===== config.mk =====
export PLATFORM = ihp-sg13g2
export DESIGN_NAME = dmem_arbiter_flat
export DESIGN_NICKNAME = d
export VERILOG_FILES = /design/src/rtl/dmem_arbiter_if.sv /design/src/rtl/dmem_arbiter.sv /design/src/flat_wrapper.sv
export SDC_FILE = /design/constraint.sdc
export NUM_CORES = 1
export LEC_CHECK = 0
export ABC_AREA = 1
export CAP_MARGIN = 10
export CELL_PAD_IN_SITES_DETAIL_PLACEMENT = 0
export CELL_PAD_IN_SITES_GLOBAL_PLACEMENT = 1
export CORE_MARGIN = 25
export CORE_UTILIZATION = 40
export CTS_CLUSTER_DIAMETER = 100
export DETAILED_ROUTE_END_ITERATION = 8
export DONT_BUFFER_PORTS = 1
export GPL_ROUTABILITY_DRIVEN = 0
export GPL_TIMING_DRIVEN = 0
export PLACE_DENSITY_LB_ADDON = 0.1
export SYNTH_ARGS = -nofsm -noshare
export SYNTH_HDL_FRONTEND = slang
export SYNTH_SLANG_ARGS = --single-unit
export TNS_END_PERCENT = 5

===== constraint.sdc =====
create_clock -name clk -period 1.4 [get_ports clk]
set_input_delay 0.07 -clock clk [delete_from_list [all_inputs] [get_ports clk]]
set_output_delay 0.07 -clock clk [all_outputs]
set_load 0.05 [all_outputs]

===== src/rtl/dmem_arbiter_if.sv =====
`default_nettype none
// ============================================================================
//  Module   : dmem_arbiter_if
//  Purpose  : Bundle of the two requester ports and the memory-side port of
//             the data-memory arbiter. The slave modport is the arbiter view;
//             the master modport is the requester/memory environment view.
//  Revision : 1.0 - initial release
// ============================================================================
interface dmem_arbiter_if;
    // requester 0
    logic        p0_req;
    logic        p0_we;
    logic [31:0] p0_addr;
    logic [31:0] p0_wdata;
    logic [3:0]  p0_be;
    logic        p0_gnt;
    logic        p0_rvalid;
    logic [31:0] p0_rdata;
    // requester 1
    logic        p1_req;
    logic        p1_we;
    logic [31:0] p1_addr;
    logic [31:0] p1_wdata;
    logic [3:0]  p1_be;
    logic        p1_gnt;
    logic        p1_rvalid;
    logic [31:0] p1_rdata;
    // memory side
    logic [31:0] mem_a;
    logic [31:0] mem_wd;
    logic        mem_we;
    logic [31:0] mem_rd;

    modport slave (
        input  p0_req, p0_we, p0_addr, p0_wdata, p0_be,
        input  p1_req, p1_we, p1_addr, p1_wdata, p1_be,
        input  mem_rd,
        output p0_gnt, p0_rvalid, p0_rdata,
        output p1_gnt, p1_rvalid, p1_rdata,
        output mem_a, mem_wd, mem_we
    );

    modport master (
        output p0_req, p0_we, p0_addr, p0_wdata, p0_be,
        output p1_req, p1_we, p1_addr, p1_wdata, p1_be,
        output mem_rd,
        input  p0_gnt, p0_rvalid, p0_rdata,
        input  p1_gnt, p1_rvalid, p1_rdata,
        input  mem_a, mem_wd, mem_we
    );
endinterface
`default_nettype wire


===== src/rtl/dmem_arbiter.sv =====
`default_nettype none
// ============================================================================
//  Module   : dmem_arbiter
//  Purpose  : Two-port arbiter in front of a 1 KiB data-memory region.
//             Full-word writes complete in the grant cycle; partial writes
//             take one extra read-modify-write cycle. Accesses outside the
//             region are accepted but never write, and reads return zero.
//             Macro DMEM_ARB_RR_EN selects round-robin arbitration; when it
//             is undefined port 0 has fixed priority.
//  Revision : 1.0 - initial release
// ============================================================================
module dmem_arbiter #(
    parameter logic [31:0] BASE_ADDR = 32'h9600_0000
) (
    input  wire logic      clk,
    input  wire logic      reset,
    dmem_arbiter_if.slave  bus
);

    localparam logic [0:0] IDLE = 1'b0;
    localparam logic [0:0] RMW  = 1'b1;
    localparam logic [3:0] BE_FULL = 4'hF;
    localparam logic [3:0] BE_NONE = 4'h0;

    logic [0:0]  state;
    logic [0:0]  next_state;

    logic        any_req;
    logic        win;          // 0 = port 0 wins, 1 = port 1 wins
    logic        win_we;
    logic [31:2] win_word;
    logic [31:0] win_wdata;
    logic [3:0]  win_be;
    logic        in_region;

    logic        grant;
    logic        rd_grant;
    logic        full_wr;
    logic        part_wr;

    logic [31:2] lat_word;
    logic [31:0] lat_wdata;
    logic [3:0]  lat_be;
    logic [1:0]  rvalid_q;
    logic [31:0] rdata0;
    logic [31:0] rdata1;

`ifdef DMEM_ARB_RR_EN
    logic        prio;         // port favoured on contention
`endif

    // Pick the winning requester and route its request fields
    always_comb begin
        any_req = bus.p0_req | bus.p1_req;
`ifdef DMEM_ARB_RR_EN
        if (bus.p0_req && bus.p1_req)
            win = prio;
        else
            win = ~bus.p0_req;
`else
        win = ~bus.p0_req;
`endif
        win_we    = win ? bus.p1_we          : bus.p0_we;
        win_word  = win ? bus.p1_addr[31:2]  : bus.p0_addr[31:2];
        win_wdata = win ? bus.p1_wdata       : bus.p0_wdata;
        win_be    = win ? bus.p1_be          : bus.p0_be;
        in_region = (win_word[31:10] == BASE_ADDR[31:10]);
        grant     = (state == IDLE) && any_req && !reset;
        rd_grant  = grant && !win_we;
        full_wr   = grant && win_we && in_region && (win_be == BE_FULL);
        part_wr   = grant && win_we && in_region &&
                    (win_be != BE_FULL) && (win_be != BE_NONE);
    end

    // State register
    always_ff @(posedge clk) begin
        if (reset)
            state <= IDLE;
        else
            state <= next_state;
    end

    // Next-state logic: a partial in-region write detours through RMW
    always_comb begin
        next_state = state;
        case (state)
            IDLE:    if (part_wr) next_state = RMW;
            RMW:     next_state = IDLE;
            default: next_state = IDLE;
        endcase
    end

    // Output logic: reset forces every combinational output to its idle value
    always_comb begin
        bus.p0_gnt    = 1'b0;
        bus.p1_gnt    = 1'b0;
        bus.mem_a     = 32'h0;
        bus.mem_wd    = 32'h0;
        bus.mem_we    = 1'b0;
        bus.p0_rvalid = rvalid_q[0] & ~reset;
        bus.p1_rvalid = rvalid_q[1] & ~reset;
        if (!reset) begin
            case (state)
                IDLE: begin
                    if (grant) begin
                        bus.p0_gnt = ~win;
                        bus.p1_gnt = win;
                        bus.mem_a  = {win_word, 2'b00};
                        if (full_wr) begin
                            bus.mem_we = 1'b1;
                            bus.mem_wd = win_wdata;
                        end
                    end
                end
                RMW: begin
                    bus.mem_a  = {lat_word, 2'b00};
                    bus.mem_we = 1'b1;
                    for (int i = 0; i < 4; i++)
                        bus.mem_wd[i*8 +: 8] = lat_be[i] ? lat_wdata[i*8 +: 8]
                                                         : bus.mem_rd[i*8 +: 8];
                end
                default: ;
            endcase
        end
    end

    assign bus.p0_rdata = rdata0;
    assign bus.p1_rdata = rdata1;

    // Datapath registers: RMW latch, read return and read-valid pulses
    always_ff @(posedge clk) begin
        if (reset) begin
            lat_word  <= '0;
            lat_wdata <= 32'h0;
            lat_be    <= 4'h0;
            rvalid_q  <= 2'b00;
            rdata0    <= 32'h0;
            rdata1    <= 32'h0;
        end else begin
            if (part_wr) begin
                lat_word  <= win_word;
                lat_wdata <= win_wdata;
                lat_be    <= win_be;
            end
            rvalid_q <= {rd_grant & win, rd_grant & ~win};
            if (rd_grant && !win)
                rdata0 <= in_region ? bus.mem_rd : 32'h0;
            if (rd_grant && win)
                rdata1 <= in_region ? bus.mem_rd : 32'h0;
        end
    end

`ifdef DMEM_ARB_RR_EN
    // Round-robin pointer: after each grant favour the other port
    always_ff @(posedge clk) begin
        if (reset)
            prio <= 1'b0;
        else if (grant)
            prio <= ~win;
    end
`endif

endmodule
`default_nettype wire

===== src/flat_wrapper.sv =====
// flat-port wrapper written by rule: the top's interface ports become plain ports
module dmem_arbiter_flat 
#(
    parameter logic [31:0] BASE_ADDR = 32'h9600_0000
)
  (clk, reset, bus_p0_req, bus_p0_we, bus_p0_addr, bus_p0_wdata, bus_p0_be, bus_p1_req, bus_p1_we, bus_p1_addr, bus_p1_wdata, bus_p1_be, bus_mem_rd, bus_p0_gnt, bus_p0_rvalid, bus_p0_rdata, bus_p1_gnt, bus_p1_rvalid, bus_p1_rdata, bus_mem_a, bus_mem_wd, bus_mem_we);
  dmem_arbiter_if bus_i ();
  input  wire logic clk;
  input  wire logic reset;
  input wire logic [$bits(bus_i.p0_req)-1:0] bus_p0_req;
  input wire logic [$bits(bus_i.p0_we)-1:0] bus_p0_we;
  input wire logic [$bits(bus_i.p0_addr)-1:0] bus_p0_addr;
  input wire logic [$bits(bus_i.p0_wdata)-1:0] bus_p0_wdata;
  input wire logic [$bits(bus_i.p0_be)-1:0] bus_p0_be;
  input wire logic [$bits(bus_i.p1_req)-1:0] bus_p1_req;
  input wire logic [$bits(bus_i.p1_we)-1:0] bus_p1_we;
  input wire logic [$bits(bus_i.p1_addr)-1:0] bus_p1_addr;
  input wire logic [$bits(bus_i.p1_wdata)-1:0] bus_p1_wdata;
  input wire logic [$bits(bus_i.p1_be)-1:0] bus_p1_be;
  input wire logic [$bits(bus_i.mem_rd)-1:0] bus_mem_rd;
  output wire logic [$bits(bus_i.p0_gnt)-1:0] bus_p0_gnt;
  output wire logic [$bits(bus_i.p0_rvalid)-1:0] bus_p0_rvalid;
  output wire logic [$bits(bus_i.p0_rdata)-1:0] bus_p0_rdata;
  output wire logic [$bits(bus_i.p1_gnt)-1:0] bus_p1_gnt;
  output wire logic [$bits(bus_i.p1_rvalid)-1:0] bus_p1_rvalid;
  output wire logic [$bits(bus_i.p1_rdata)-1:0] bus_p1_rdata;
  output wire logic [$bits(bus_i.mem_a)-1:0] bus_mem_a;
  output wire logic [$bits(bus_i.mem_wd)-1:0] bus_mem_wd;
  output wire logic [$bits(bus_i.mem_we)-1:0] bus_mem_we;
  assign bus_i.p0_req = bus_p0_req;
  assign bus_i.p0_we = bus_p0_we;
  assign bus_i.p0_addr = bus_p0_addr;
  assign bus_i.p0_wdata = bus_p0_wdata;
  assign bus_i.p0_be = bus_p0_be;
  assign bus_i.p1_req = bus_p1_req;
  assign bus_i.p1_we = bus_p1_we;
  assign bus_i.p1_addr = bus_p1_addr;
  assign bus_i.p1_wdata = bus_p1_wdata;
  assign bus_i.p1_be = bus_p1_be;
  assign bus_i.mem_rd = bus_mem_rd;
  assign bus_p0_gnt = bus_i.p0_gnt;
  assign bus_p0_rvalid = bus_i.p0_rvalid;
  assign bus_p0_rdata = bus_i.p0_rdata;
  assign bus_p1_gnt = bus_i.p1_gnt;
  assign bus_p1_rvalid = bus_i.p1_rvalid;
  assign bus_p1_rdata = bus_i.p1_rdata;
  assign bus_mem_a = bus_i.mem_a;
  assign bus_mem_wd = bus_i.mem_wd;
  assign bus_mem_we = bus_i.mem_we;
  dmem_arbiter #(.BASE_ADDR(BASE_ADDR)) u_core (.clk(clk), .reset(reset), .bus(bus_i));
endmodule

# ---- After elaboration in Yosys (flattened, before gate mapping)
# Index checks and enable logic that the tools add are counted.
dict set report classes {
  n_eq_ne 3
  n_bitwise 8
  muxes 28
  n_reduce_logical 13
}
# op count
set op_table {}
lappend op_table {{32-bit 2-to-1 mux} 7}
lappend op_table {{32-bit one-hot mux with 2 select lines} 2}
lappend op_table {{8-bit 2-to-1 mux} 4}
lappend op_table {{30-bit 2-to-1 mux} 1}
lappend op_table {{22-bit == test, second input constant} 1}
lappend op_table {{1-bit 2-to-1 mux} 11}
lappend op_table {{1-bit logical AND} 10}
lappend op_table {{1-bit bitwise AND} 4}
lappend op_table {{4-bit == test, second input constant} 1}
lappend op_table {{4-bit 2-to-1 mux} 1}
lappend op_table {{4-bit != test, second input constant} 1}
lappend op_table {{1-bit one-hot mux with 2 select lines} 2}
lappend op_table {{4-bit nonzero test} 1}
lappend op_table {{1-bit NOT} 3}
lappend op_table {{1-bit logical NOT} 2}
lappend op_table {{1-bit bitwise OR} 1}
dict set report totals {
  ff_bits 133
}

# ---- Logic depth before layout (Yosys ltp)
# Gate-level depths: netlist of run 1.
dict set report logic_depth {
  ltp_word 10
  depth_mapped 16
  depth_no_buf 11
}

# ---- Worst setup path before layout of run 1
# OpenSTA, ideal clock, no wires.
dict set report synth_timing {
  path_kind {register to register}
  from {register u_core.state}
  to {register u_core.rdata0[0], in the netlist u_core.bus.p0_rdata[0]}
  t_required_ns 1.276
  synth_period_minus_slack_ns 1.613
  arrival_time_ns 1.489
  stages_incl_launch_ff 8
  path_buffers 3
  setup_slack_ns -0.213
  setup_ns 0.124
  path_cell_list {dfrbpq_1 buf_1 nor3_1 nor2b_1 buf_1 buf_1 o21ai_1 a21oi_1}
}
dict set report synth_via {
  elab_chain_len 5
}
# element line_no
set synth_lines {}
lappend synth_lines {{from (decl)} dmem_arbiter.sv:25} ;# logic [0:0] state;
lappend synth_lines {{from (signal assigned)} dmem_arbiter.sv:80} ;# state <= next_state;
lappend synth_lines {{1-bit NOT} dmem_arbiter.sv:68} ;# grant = (state == IDLE) && any_req && !reset;
lappend synth_lines {{1-bit logical AND (2 in series)} dmem_arbiter.sv:68}
lappend synth_lines {{1-bit logical AND} dmem_arbiter.sv:69} ;# rd_grant = grant && !win_we;
lappend synth_lines {{1-bit logical AND} dmem_arbiter.sv:146} ;# if (rd_grant && !win)
lappend synth_lines {{to (signal assigned)} dmem_arbiter.sv:147} ;# rdata0 <= in_region ? bus.mem_rd : 32'h0;
lappend synth_lines {{to (decl)} dmem_arbiter.sv:45} ;# logic [31:0] rdata0;
# No other way between the ends.
# A chain may end at the register's enable or synchronous reset.

# ---- Final worst setup path of run 1
dict set report layout_timing {
  from {register u_core.state}
  to {output bus_mem_wd[22]}
}
dict set report layout_via {
  elab_chain_len 10
}
# element line_no
set layout_lines {}
lappend layout_lines {{1-bit NOT} {dmem_arbiter.sv:68, dmem_arbiter.sv:103}}
lappend layout_lines {{1-bit logical AND (2 in series)} dmem_arbiter.sv:68}
lappend layout_lines {{1-bit logical AND (3 in series)} dmem_arbiter.sv:70} ;# full_wr = grant && win_we && in_region && (win_be == BE_FULL);
lappend layout_lines {{32-bit 2-to-1 mux} dmem_arbiter.sv:109} ;# if (full_wr) begin
lappend layout_lines {{32-bit 2-to-1 mux} dmem_arbiter.sv:105} ;# if (grant) begin
lappend layout_lines {{32-bit one-hot mux with 2 select lines *} dmem_arbiter.sv:103} ;# case (state)
lappend layout_lines {{32-bit 2-to-1 mux *} dmem_arbiter.sv:102} ;# if (!reset) begin
lappend layout_lines {{to (decl)} flat_wrapper.sv:28} ;# output wire logic [$bits(bus_i.mem_wd)-1:0] bus_mem_wd;
# Every way passes the cells marked *; elsewhere a longest branch is shown, timed or not.

==> impl_metrics.ini, run 1 <==
[logic_synthesis]
synth_top_area_cell = dfrbpq_1
yosys_warnings = 1
synth.distinct_cells = 27
yosys-top-cells-area = dfrbpq_1, a21oi_1, nand2_1
synthTopCellsByCount = nand2_1, a21oi_1, dfrbpq_1
ys_ff_latch = 133
yosysSeqAreaShare = 0.434
synth_area_per_cell_um2 = 13.5
yosys.area.top_type_share = 0.434
postSynthCellCount = 1111
synth.most_common_cell = nand2_1
synth.cell_area_mm2 = 0.0150
ys.flop_type = dfrbpq_1

[sta]
slew_headroom = 0.798
fin_skew_ns = 0.00597
drv_slew = 0
fanout_violations = 1
hold_viol = 0
fin_tns_setup_ns = -21.54
layout_setup_ws_ns = -0.344
setup_viol = 114
timing.fmax_mhz = 573
rsz0062_at_grt = yes
min_period_ns = 1.74
worst_pin_slew_ns = 0.506
period_share = 1.25

[drt]
dr_wl_metal4_um = 761
via_per_inst = 5.59
route.vias.total = 8144
wl_per_cell_um = 34.8
metal2_length_um = 25000
wl_metal3_um = 25000
routed_wl_um = 50800
drc_errors = 0
drt_iter0_markers = 378
drtPass1Iterations = 5
drtAntennaViolNets = 0

[global_route]
grtUsagemetal4 = 0
grt_overflow_total = 0
grt_use_metal2 = 0.256
grt_max_degree = 17
grt_pass1_vias = 8796
busiest_layer = Metal2
antenna_found_initial = 1
grt_first_pass_wirelength_um = 71900
grtUsagemetal3 = 0.198
grt.total_usage = 0.112

[floorplan]
die_area_mm2 = 0.0594
core_area_mm2 = 0.0365
die_w_um = 244
die_h_um = 244
start_util = 0.412
well_tap_count = 0
ios = 307
rows = 50

[power]
ir_drop_v = 0.0255
comb_power_share = 0.079
p_leak_uw = 1.14
p_int_uw = 8980
power_frac_seq = 0.484
pwr-share-clk = 0.437
p_sw_uw = 2170
power_switching_share = 0.195
powerDensity_mw_per_mm2 = 545

[worst_setup_path]
start_kind = register
cp_slowest_cell = a21oi_2
path_class = reg -> out
arrival_ns = 1.67
regToRegStartpoint = u_core.state
crit_start = u_core.state
cp_common_cell = buf_16
endpoint_kind = output port
reg2regPathDepth = 9
max_stage_delay_ns = 0.26
crit_required_ns = 1.33
crit_chain = nor2_2 > o21ai_1 > nor2_2 > inv_2 > nor3_2 > buf_8 > buf_16 > buf_16 > buf_16 > nand3_1 > a21oi_2
crit_fanout = 8

[final_layout]
antenna_cells = 0
area_growth_pct = 36.2
drive_above_1_share = 0.181
final_util = 0.561
final_nets = 1629
fillers = 2113

[clock_tree]
cts_root_buf = buf_8
clkSinkCount = 133
htree_levels = 5
clk_transition_reported_paths_ns = 0.03
cts_buffer_depth = 3
worstSkewPairLatency_ns = 0.37
cts_tree = done
cts_buffers = 49

[run_status]
outcome = finished with violations
violations = max-fanout violations, negative setup slack

[min_path]
hold_class = in -> reg
min-delay-start = bus_p0_addr[2]
min_path_cells = 5

[placement]
portBuffers = 0
dp_hpwl_um = 41800

[job]
drv_cap = 0
-- critical path: cells and delay by family (launching register included) --
family | cells | cell delay [ns]
simple gates | 4 | 0.37
buf+inv | 5 | 0.37
compound gates | 2 | 0.36
flops | 1 | 0.20
-- final timing paths --
kind	end	slack, ns
setup / recovery	bus_mem_wd[22]	-0.34
hold / removal	u_core.lat_word[2]	0.01
setup reg to reg	u_core.bus.p0_rdata[5]	-0.28
hold reg to reg	u_core.lat_word[20]	0.28
-- routing by layer --
layer	up-vias	part of all wire
Metal1	4283	-
Metal2	3720	0.49
Metal3	137	0.49
Metal4	4	0.015
Metal5	-	0.00055
-- per-stage QoR --
step / cells / hold slack [ns] / total power (µW) / setup WS, ns / instance area, µm²
floorplan: 1244 / 0.188 / 5910 / -0.0809 / 16000
global placement: 1244 / 0.200 / 6090 / -0.498 / 16000
detailed placement: 1332 / 0.201 / 6140 / -1.11 / 16600
CTS: 1458 / 0.00115 / 11200 / -0.453 / 20100
global route: 1458 / 0.0119 / 11500 / -0.486 / 20400
finish: 1458 / 0.0117 / 11200 / -0.344 / 20400
-- power groups by stage --
stage          combinational (µW)  clock, µW  sequential, µW
2_1_floorplan                 492          0            5410
3_3_place_gp                  647          0            5440
3_5_place_dp                  699          0            5440
4_1_cts                       861       4910            5400
5_1_grt                       971       5080            5400
6_report                      882       4880            5390
-- state kept, by name, summed over array words and instances, names as in the netlist --
signal and cells:
u_core.bus.p1_rdata 32, u_core.lat_wdata 32, u_core.state 1, u_core.bus.p0_rdata 32, u_core.lat_be 4, u_core.lat_word 30, u_core.rvalid_q 2
-- layout by cell type (no fill, tap or decap), types with 26 or more instances in the layout --
master / count
a21oi_1: 106
a21oi_2: 33
nand2_1: 143
nand2b_1: 98
buf_16: 30
inv_1: 91
nor2_1: 56
buf_1: 97
buf_2: 39
o21ai_1: 110
a22oi_1: 26
nand3_1: 76
nor2_2: 35
tiehi: 133
dlygate4sd3_1: 58
dfrbpq_1: 132
nor2b_1: 39
buf_8: 60
-- cells by family after synthesis --
logic type | after synthesis | synth area share
compound gates | 275 | 0.169
buf+inv | 189 | 0.104
flops | 133 | 0.434
simple gates | 512 | 0.292
other cells | 2 | 0.000967
-- area by class of cell --
class	instances	area, µm²	share of cell area
plain buffers	97	1240	0.0606
clock buffers	49	1500	0.0736
clock inverters	5	27.2	0.00133
inverters	90	535	0.0262
multi-input cells	787	7260	0.355
flip-flops and latches	133	6520	0.319
tie cells	135	980	0.0479
repair buffers	162	2390	0.117
-- timing repair --
action / in CTS / in global routing
setup buffers: 14 / 2
gates cloned: 0 / 0
endpoints found under the setup margin: 196 / 191
hold buffers: 59 / 0
gates resized for setup: 180 / 50
pin swaps: 22 / 19
hold endpoints to repair: 78 / 0
(Power assumes the default switching activity.)
==> inputs of run 2 (changes only) <==
Settings changed: CORE_UTILIZATION 40 to 45.
==> impl_metrics.ini, run 2 (synthesis gave the netlist of run 1 again) <==
[placement]
portBuffers = 0
dp_hpwl_um = 41000
dpl.cell_count = 1332
pre_cts_slack_ns = -1.13
placed_area_mm2 = 0.0166

[sta]
setup_viol = 127
drv_slew = 0
whs_ns = 0.0139
period_share = 1.28
worst_pin_slew_ns = 0.487
timing.fmax_mhz = 560
fin_skew_ns = 0.00474
min_period_ns = 1.79
fanout_violations = 1
layout_setup_ws_ns = -0.386
hold_viol = 0
slew_headroom = 0.806
rsz0062_at_grt = yes

[drt]
metal2_length_um = 25100
drtAntennaViolNets = 0
routed_wl_um = 51700
dr_wl_metal4_um = 1550
via_per_inst = 5.80
route.vias.total = 8584
wl_metal3_um = 25000
drt_iter0_markers = 439
drtPass1Iterations = 4
drc_errors = 0
wl_per_cell_um = 34.9

[final_layout]
drive_above_1_share = 0.188
finalInstanceArea_mm2 = 0.0210
final_nets = 1652
layout_common_cells = nand2_1, tiehi, dfrbpq_1, o21ai_1
final_common_cell = nand2_1
finalNonFillerCells = 1481
area_growth_pct = 40.1
antenna_cells = 0

[global_route]
grt_overflow_total = 0
grt_first_pass_wirelength_um = 74100
grt_max_degree = 17
grt_pass1_vias = 9029
grt.total_usage = 0.125
antenna_found_initial = 2

[floorplan]
start_util = 0.465
ios = 307
well_tap_count = 0
die_h_um = 233
die_w_um = 233
rows = 47
core_area_mm2 = 0.0323
die_area_mm2 = 0.0541

[worst_setup_path]
regToRegStartpoint = u_core.state
worst_r2r_endpoint = u_core.state
arrival_ns = 1.72
path_class = reg -> out
crit_required_ns = 1.33
start_kind = register
crit_fanout = 5
ff2ff_setup_slack_ns = -0.31
endpoint_kind = output port
reg2regPathDepth = 20

[power]
ir_drop_v = 0.0244
p_leak_uw = 0.870
powerDensity_mw_per_mm2 = 534

[clock_tree]
cts_buffer_depth = 3
worstSkewPairLatency_ns = 0.37
clkSinkCount = 133
clk_transition_reported_paths_ns = 0.03
cts_tree = done
htree_levels = 5
cts_root_buf = buf_8
cts_buffers = 49

[run_status]
outcome = finished with violations
violations = max-fanout violations, negative setup slack

[min_path]
hold_class = in -> reg
min_to = u_core.lat_word[9]
min-delay-start = bus_p0_addr[9]
min_path_cells = 5

[job]
drv_cap = 0
==> run 2: cell count changes in the layout (fill, tap and decap cells not counted), sizes merged <==
| cell | delta |
|---|---|
| dlygate4sd2 | -1 |
| buf | +14 |
| dlygate4sd3 | +10 |
==> run 2: repair_timing <==
item                                    in CTS  in global routing
endpoints found under the hold margin       82                  0
endpoints found under the setup margin     199                196
pin swaps                                   17                 18
setup buffers                               29                  4
hold buffers                                68                  0
resized for setup                          188                 77
==> run 2: worst max path at each step <==
| stage | startpoint | to | slack, ns | cells after the start |
|---|---|---|---|---|
| 6_report | u_core.state | bus_mem_wd[18] | -0.39 | 12 |
| 5_1_grt | u_core.state | bus_mem_wd[18] | -0.53 | 12 |
| 4_1_cts | u_core.state | bus_mem_wd[21] | -0.40 | 13 |
| 3_5_place_dp | bus_p0_req | bus_mem_wd[21] | -1.13 | 17 |
| 3_3_place_gp | bus_p0_req | bus_mem_wd[21] | -0.44 | 12 |
| 2_1_floorplan | u_core.state | bus_mem_wd[22] | -0.08 | 12 |
==> run 2: critical path, cell delays in order (launching register included) <==
cell and delay [ns]:
dfrbpq_2 0.19, nor2_2 0.07, o21ai_1 0.09, nor2_2 0.08
buf_1 0.08, inv_2 0.03, nor3_2 0.11, buf_8 0.11
buf_16 0.08, buf_16 0.07, buf_1 0.08, nand3_1 0.11
a21oi_2 0.26
==> run 2: cell type report <==
cell class	count	area, µm²
clock buffers	49	1500
repair buffers	185	2770
multi-input cells	787	7290
inverters	90	526
clock inverters	5	27.2
fillers	1683	11300
flip-flops and latches	133	6520
tie cells	135	980
plain buffers	97	1420
==> run 2: metrics by stage <==
| stage | setup TNS (ns) | total power (µW) | utilization |
|---|---|---|---|
| after floorplan | -2.41 | 5910 | - |
| after global placement | -42.93 | 6080 | 0.495 |
| after detailed placement | -134.81 | 6140 | 0.514 |
| after CTS | -21.58 | 11200 | 0.635 |
| after global routing | -37.26 | 11500 | 0.651 |
| final | -19.74 | 11200 | 0.651 |
==> run 2: power breakdown <==
group / internal (µW) / switching (µW)
sequential: 5240 / 157
clock: 3390 / 1490
combinational: 394 / 559
==> run 2: routing by layer <==
layer / vias to the layer above / share of wire / track usage
Metal3: 220 / 0.48 / 0.218
Metal5: - / 0.0011 / 0
Metal4: 4 / 0.030 / 0.00296
Metal2: 4027 / 0.49 / 0.285
Metal1: 4333 / - / -
==> inputs of run 3 (changes only) <==
Settings changed: SETUP_SLACK_MARGIN from default to 0.2.
==> impl_metrics.ini, run 3 (synthesis gave the netlist of run 1 again) <==
[drt]
drc_errors = 0
route.vias.total = 8589
wl_metal3_um = 24200
metal2_length_um = 25300
wl_per_cell_um = 34.9
via_per_inst = 5.86
drt_iter0_markers = 512
routed_wl_um = 51100
drtPass1Iterations = 4
dr_wl_metal4_um = 1560
drtAntennaViolNets = 0

[clock_tree]
worstSkewPairLatency_ns = 0.38
clkSinkCount = 133
htree_levels = 5
cts_buffers = 49
clk_transition_reported_paths_ns = 0.03
cts_root_buf = buf_8
cts_tree = done
cts_buffer_depth = 3

[final_layout]
finalNonFillerCells = 1465
antenna_cells = 0
area_growth_pct = 41.2
final_nets = 1636
finalInstanceArea_mm2 = 0.0212
layout_common_cells = nand2_1, dfrbpq_1, tiehi, o21ai_1, buf_1
final_common_cell = nand2_1
fillers = 1662
drive_above_1_share = 0.196
final_util = 0.656

[sta]
setup_viol = 166
worst_pin_slew_ns = 0.464
fin_skew_ns = 0.0198
whs_ns = 0.0132
period_share = 1.34
layout_setup_ws_ns = -0.476
drv_slew = 0
fanout_violations = 1
timing.fmax_mhz = 533
slew_headroom = 0.815
hold_viol = 0
min_period_ns = 1.88
rsz0062_at_grt = yes

[floorplan]
die_area_mm2 = 0.0541
ios = 307
rows = 47
start_util = 0.465
die_h_um = 233
well_tap_count = 0
die_w_um = 233
core_area_mm2 = 0.0323

[worst_setup_path]
crit_start = bus_p0_req
endpoint_kind = output port
ff2ff_setup_slack_ns = -0.19
crit_required_ns = 1.33
arrival_ns = 1.81
path_class = in -> out
worst_r2r_endpoint = u_core.bus.p0_rdata[1]
crit_fanout = 8
start_kind = primary input
regToRegStartpoint = u_core.state
reg2regPathDepth = 10

[min_path]
min_path_cells = 5
min-delay-start = bus_p0_wdata[27]
min_to = u_core.lat_wdata[27]
hold_class = in -> reg

[placement]
placed_area_mm2 = 0.0170
dpl.cell_count = 1332
portBuffers = 0
dp_hpwl_um = 40900

[power]
power_uw = 11200
ir_drop_v = 0.00840
powerDensity_mw_per_mm2 = 530
p_leak_uw = 0.868

[run_status]
outcome = finished with violations
violations = max-fanout violations, negative setup slack

[global_route]
antenna_found_initial = 1
grt_max_degree = 17
grt_pass1_vias = 8834
grt.total_usage = 0.122
grt_first_pass_wirelength_um = 72700
grt_overflow_total = 0

[job]
drv_cap = 0
## run 3: cell types whose count changed in the layout (fill, tap and decap cells not counted), moves of 4 or more
| cell | previous run | this run |
|---|---|---|
| dlygate4sd3_1 | 68 | 63 |
| buf_4 | 12 | 7 |
| nor2_2 | 35 | 40 |
| a21oi_1 | 104 | 94 |
| nand2_1 | 139 | 134 |
| nand2_2 | 27 | 32 |
| buf_16 | 38 | 44 |
| buf_8 | 65 | 69 |
| buf_2 | 44 | 26 |
| a21oi_2 | 35 | 45 |
| nor2_1 | 56 | 51 |
## run 3: how the worst max path moves through the flow
| stage | end | slack (ns) | cells after the start |
|---|---|---|---|
| 2_1_floorplan | bus_mem_wd[10] | 0.10 | 15 |
| 3_5_place_dp | bus_mem_wd[22] | -1.03 | 17 |
| 5_1_grt | bus_mem_wd[22] | -0.58 | 14 |
| 3_3_place_gp | u_core.bus.p1_rdata[19] | -0.36 | 8 |
| 4_1_cts | bus_mem_wd[22] | -0.50 | 14 |
| 6_report | bus_mem_wd[21] | -0.48 | 15 |
## run 3: repair_timing
action,CTS,global route
setup buffers,14,2
pin swaps,13,22
hold buffers,62,1
endpoints found under the setup margin,199,199
gates resized for setup,171,44
hold endpoints to repair,79,1
## run 3: final cells by class
class                      count  area, µm²  area share
inverter                      90        533      0.0252
clock inverter                 5       27.2     0.00128
multi-input combinational    787       7390       0.349
buffer                        99       1520      0.0717
clock buffer                  49       1500      0.0709
tie                          135        980      0.0462
timing repair buffer         167       2730       0.129
sequential                   133       6520       0.307
## run 3: layer usage
| metal | vias up | GRT usage | share of wire |
|---|---|---|---|
| Metal1 | 4309 | - | - |
| Metal2 | 4054 | 0.286 | 0.50 |
| Metal3 | 222 | 0.209 | 0.47 |
| Metal4 | 4 | 0.00248 | 0.031 |
| Metal5 | - | 0 | 0.00088 |
## run 3: worst max-delay path, stage by stage
cell and delay, ns:
buf_16 0.07, buf_8 0.08, buf_1 0.19, o21ai_1 0.25, nand2_1 0.13, nor2_2 0.08
nand2_2 0.07, nor3_2 0.12, buf_8 0.11, buf_16 0.07, buf_16 0.07, buf_16 0.07
buf_16 0.07, nand3_1 0.10, a21oi_2 0.26
## run 3: where the power goes
part	internal, µW	total [µW]	switching (µW)
clock	3400	4880	1490
combinational	394	960	566
sequential	5240	5400	155
## run 3: through the flow
stage / setup slack [ns] / setup TNS (ns)
after global routing: -0.581 / -39.65
after detailed placement: -1.03 / -121.54
after global placement: -0.355 / -28.59
after CTS: -0.497 / -26.01
final: -0.476 / -27.04
after floorplan: 0.105 / 0
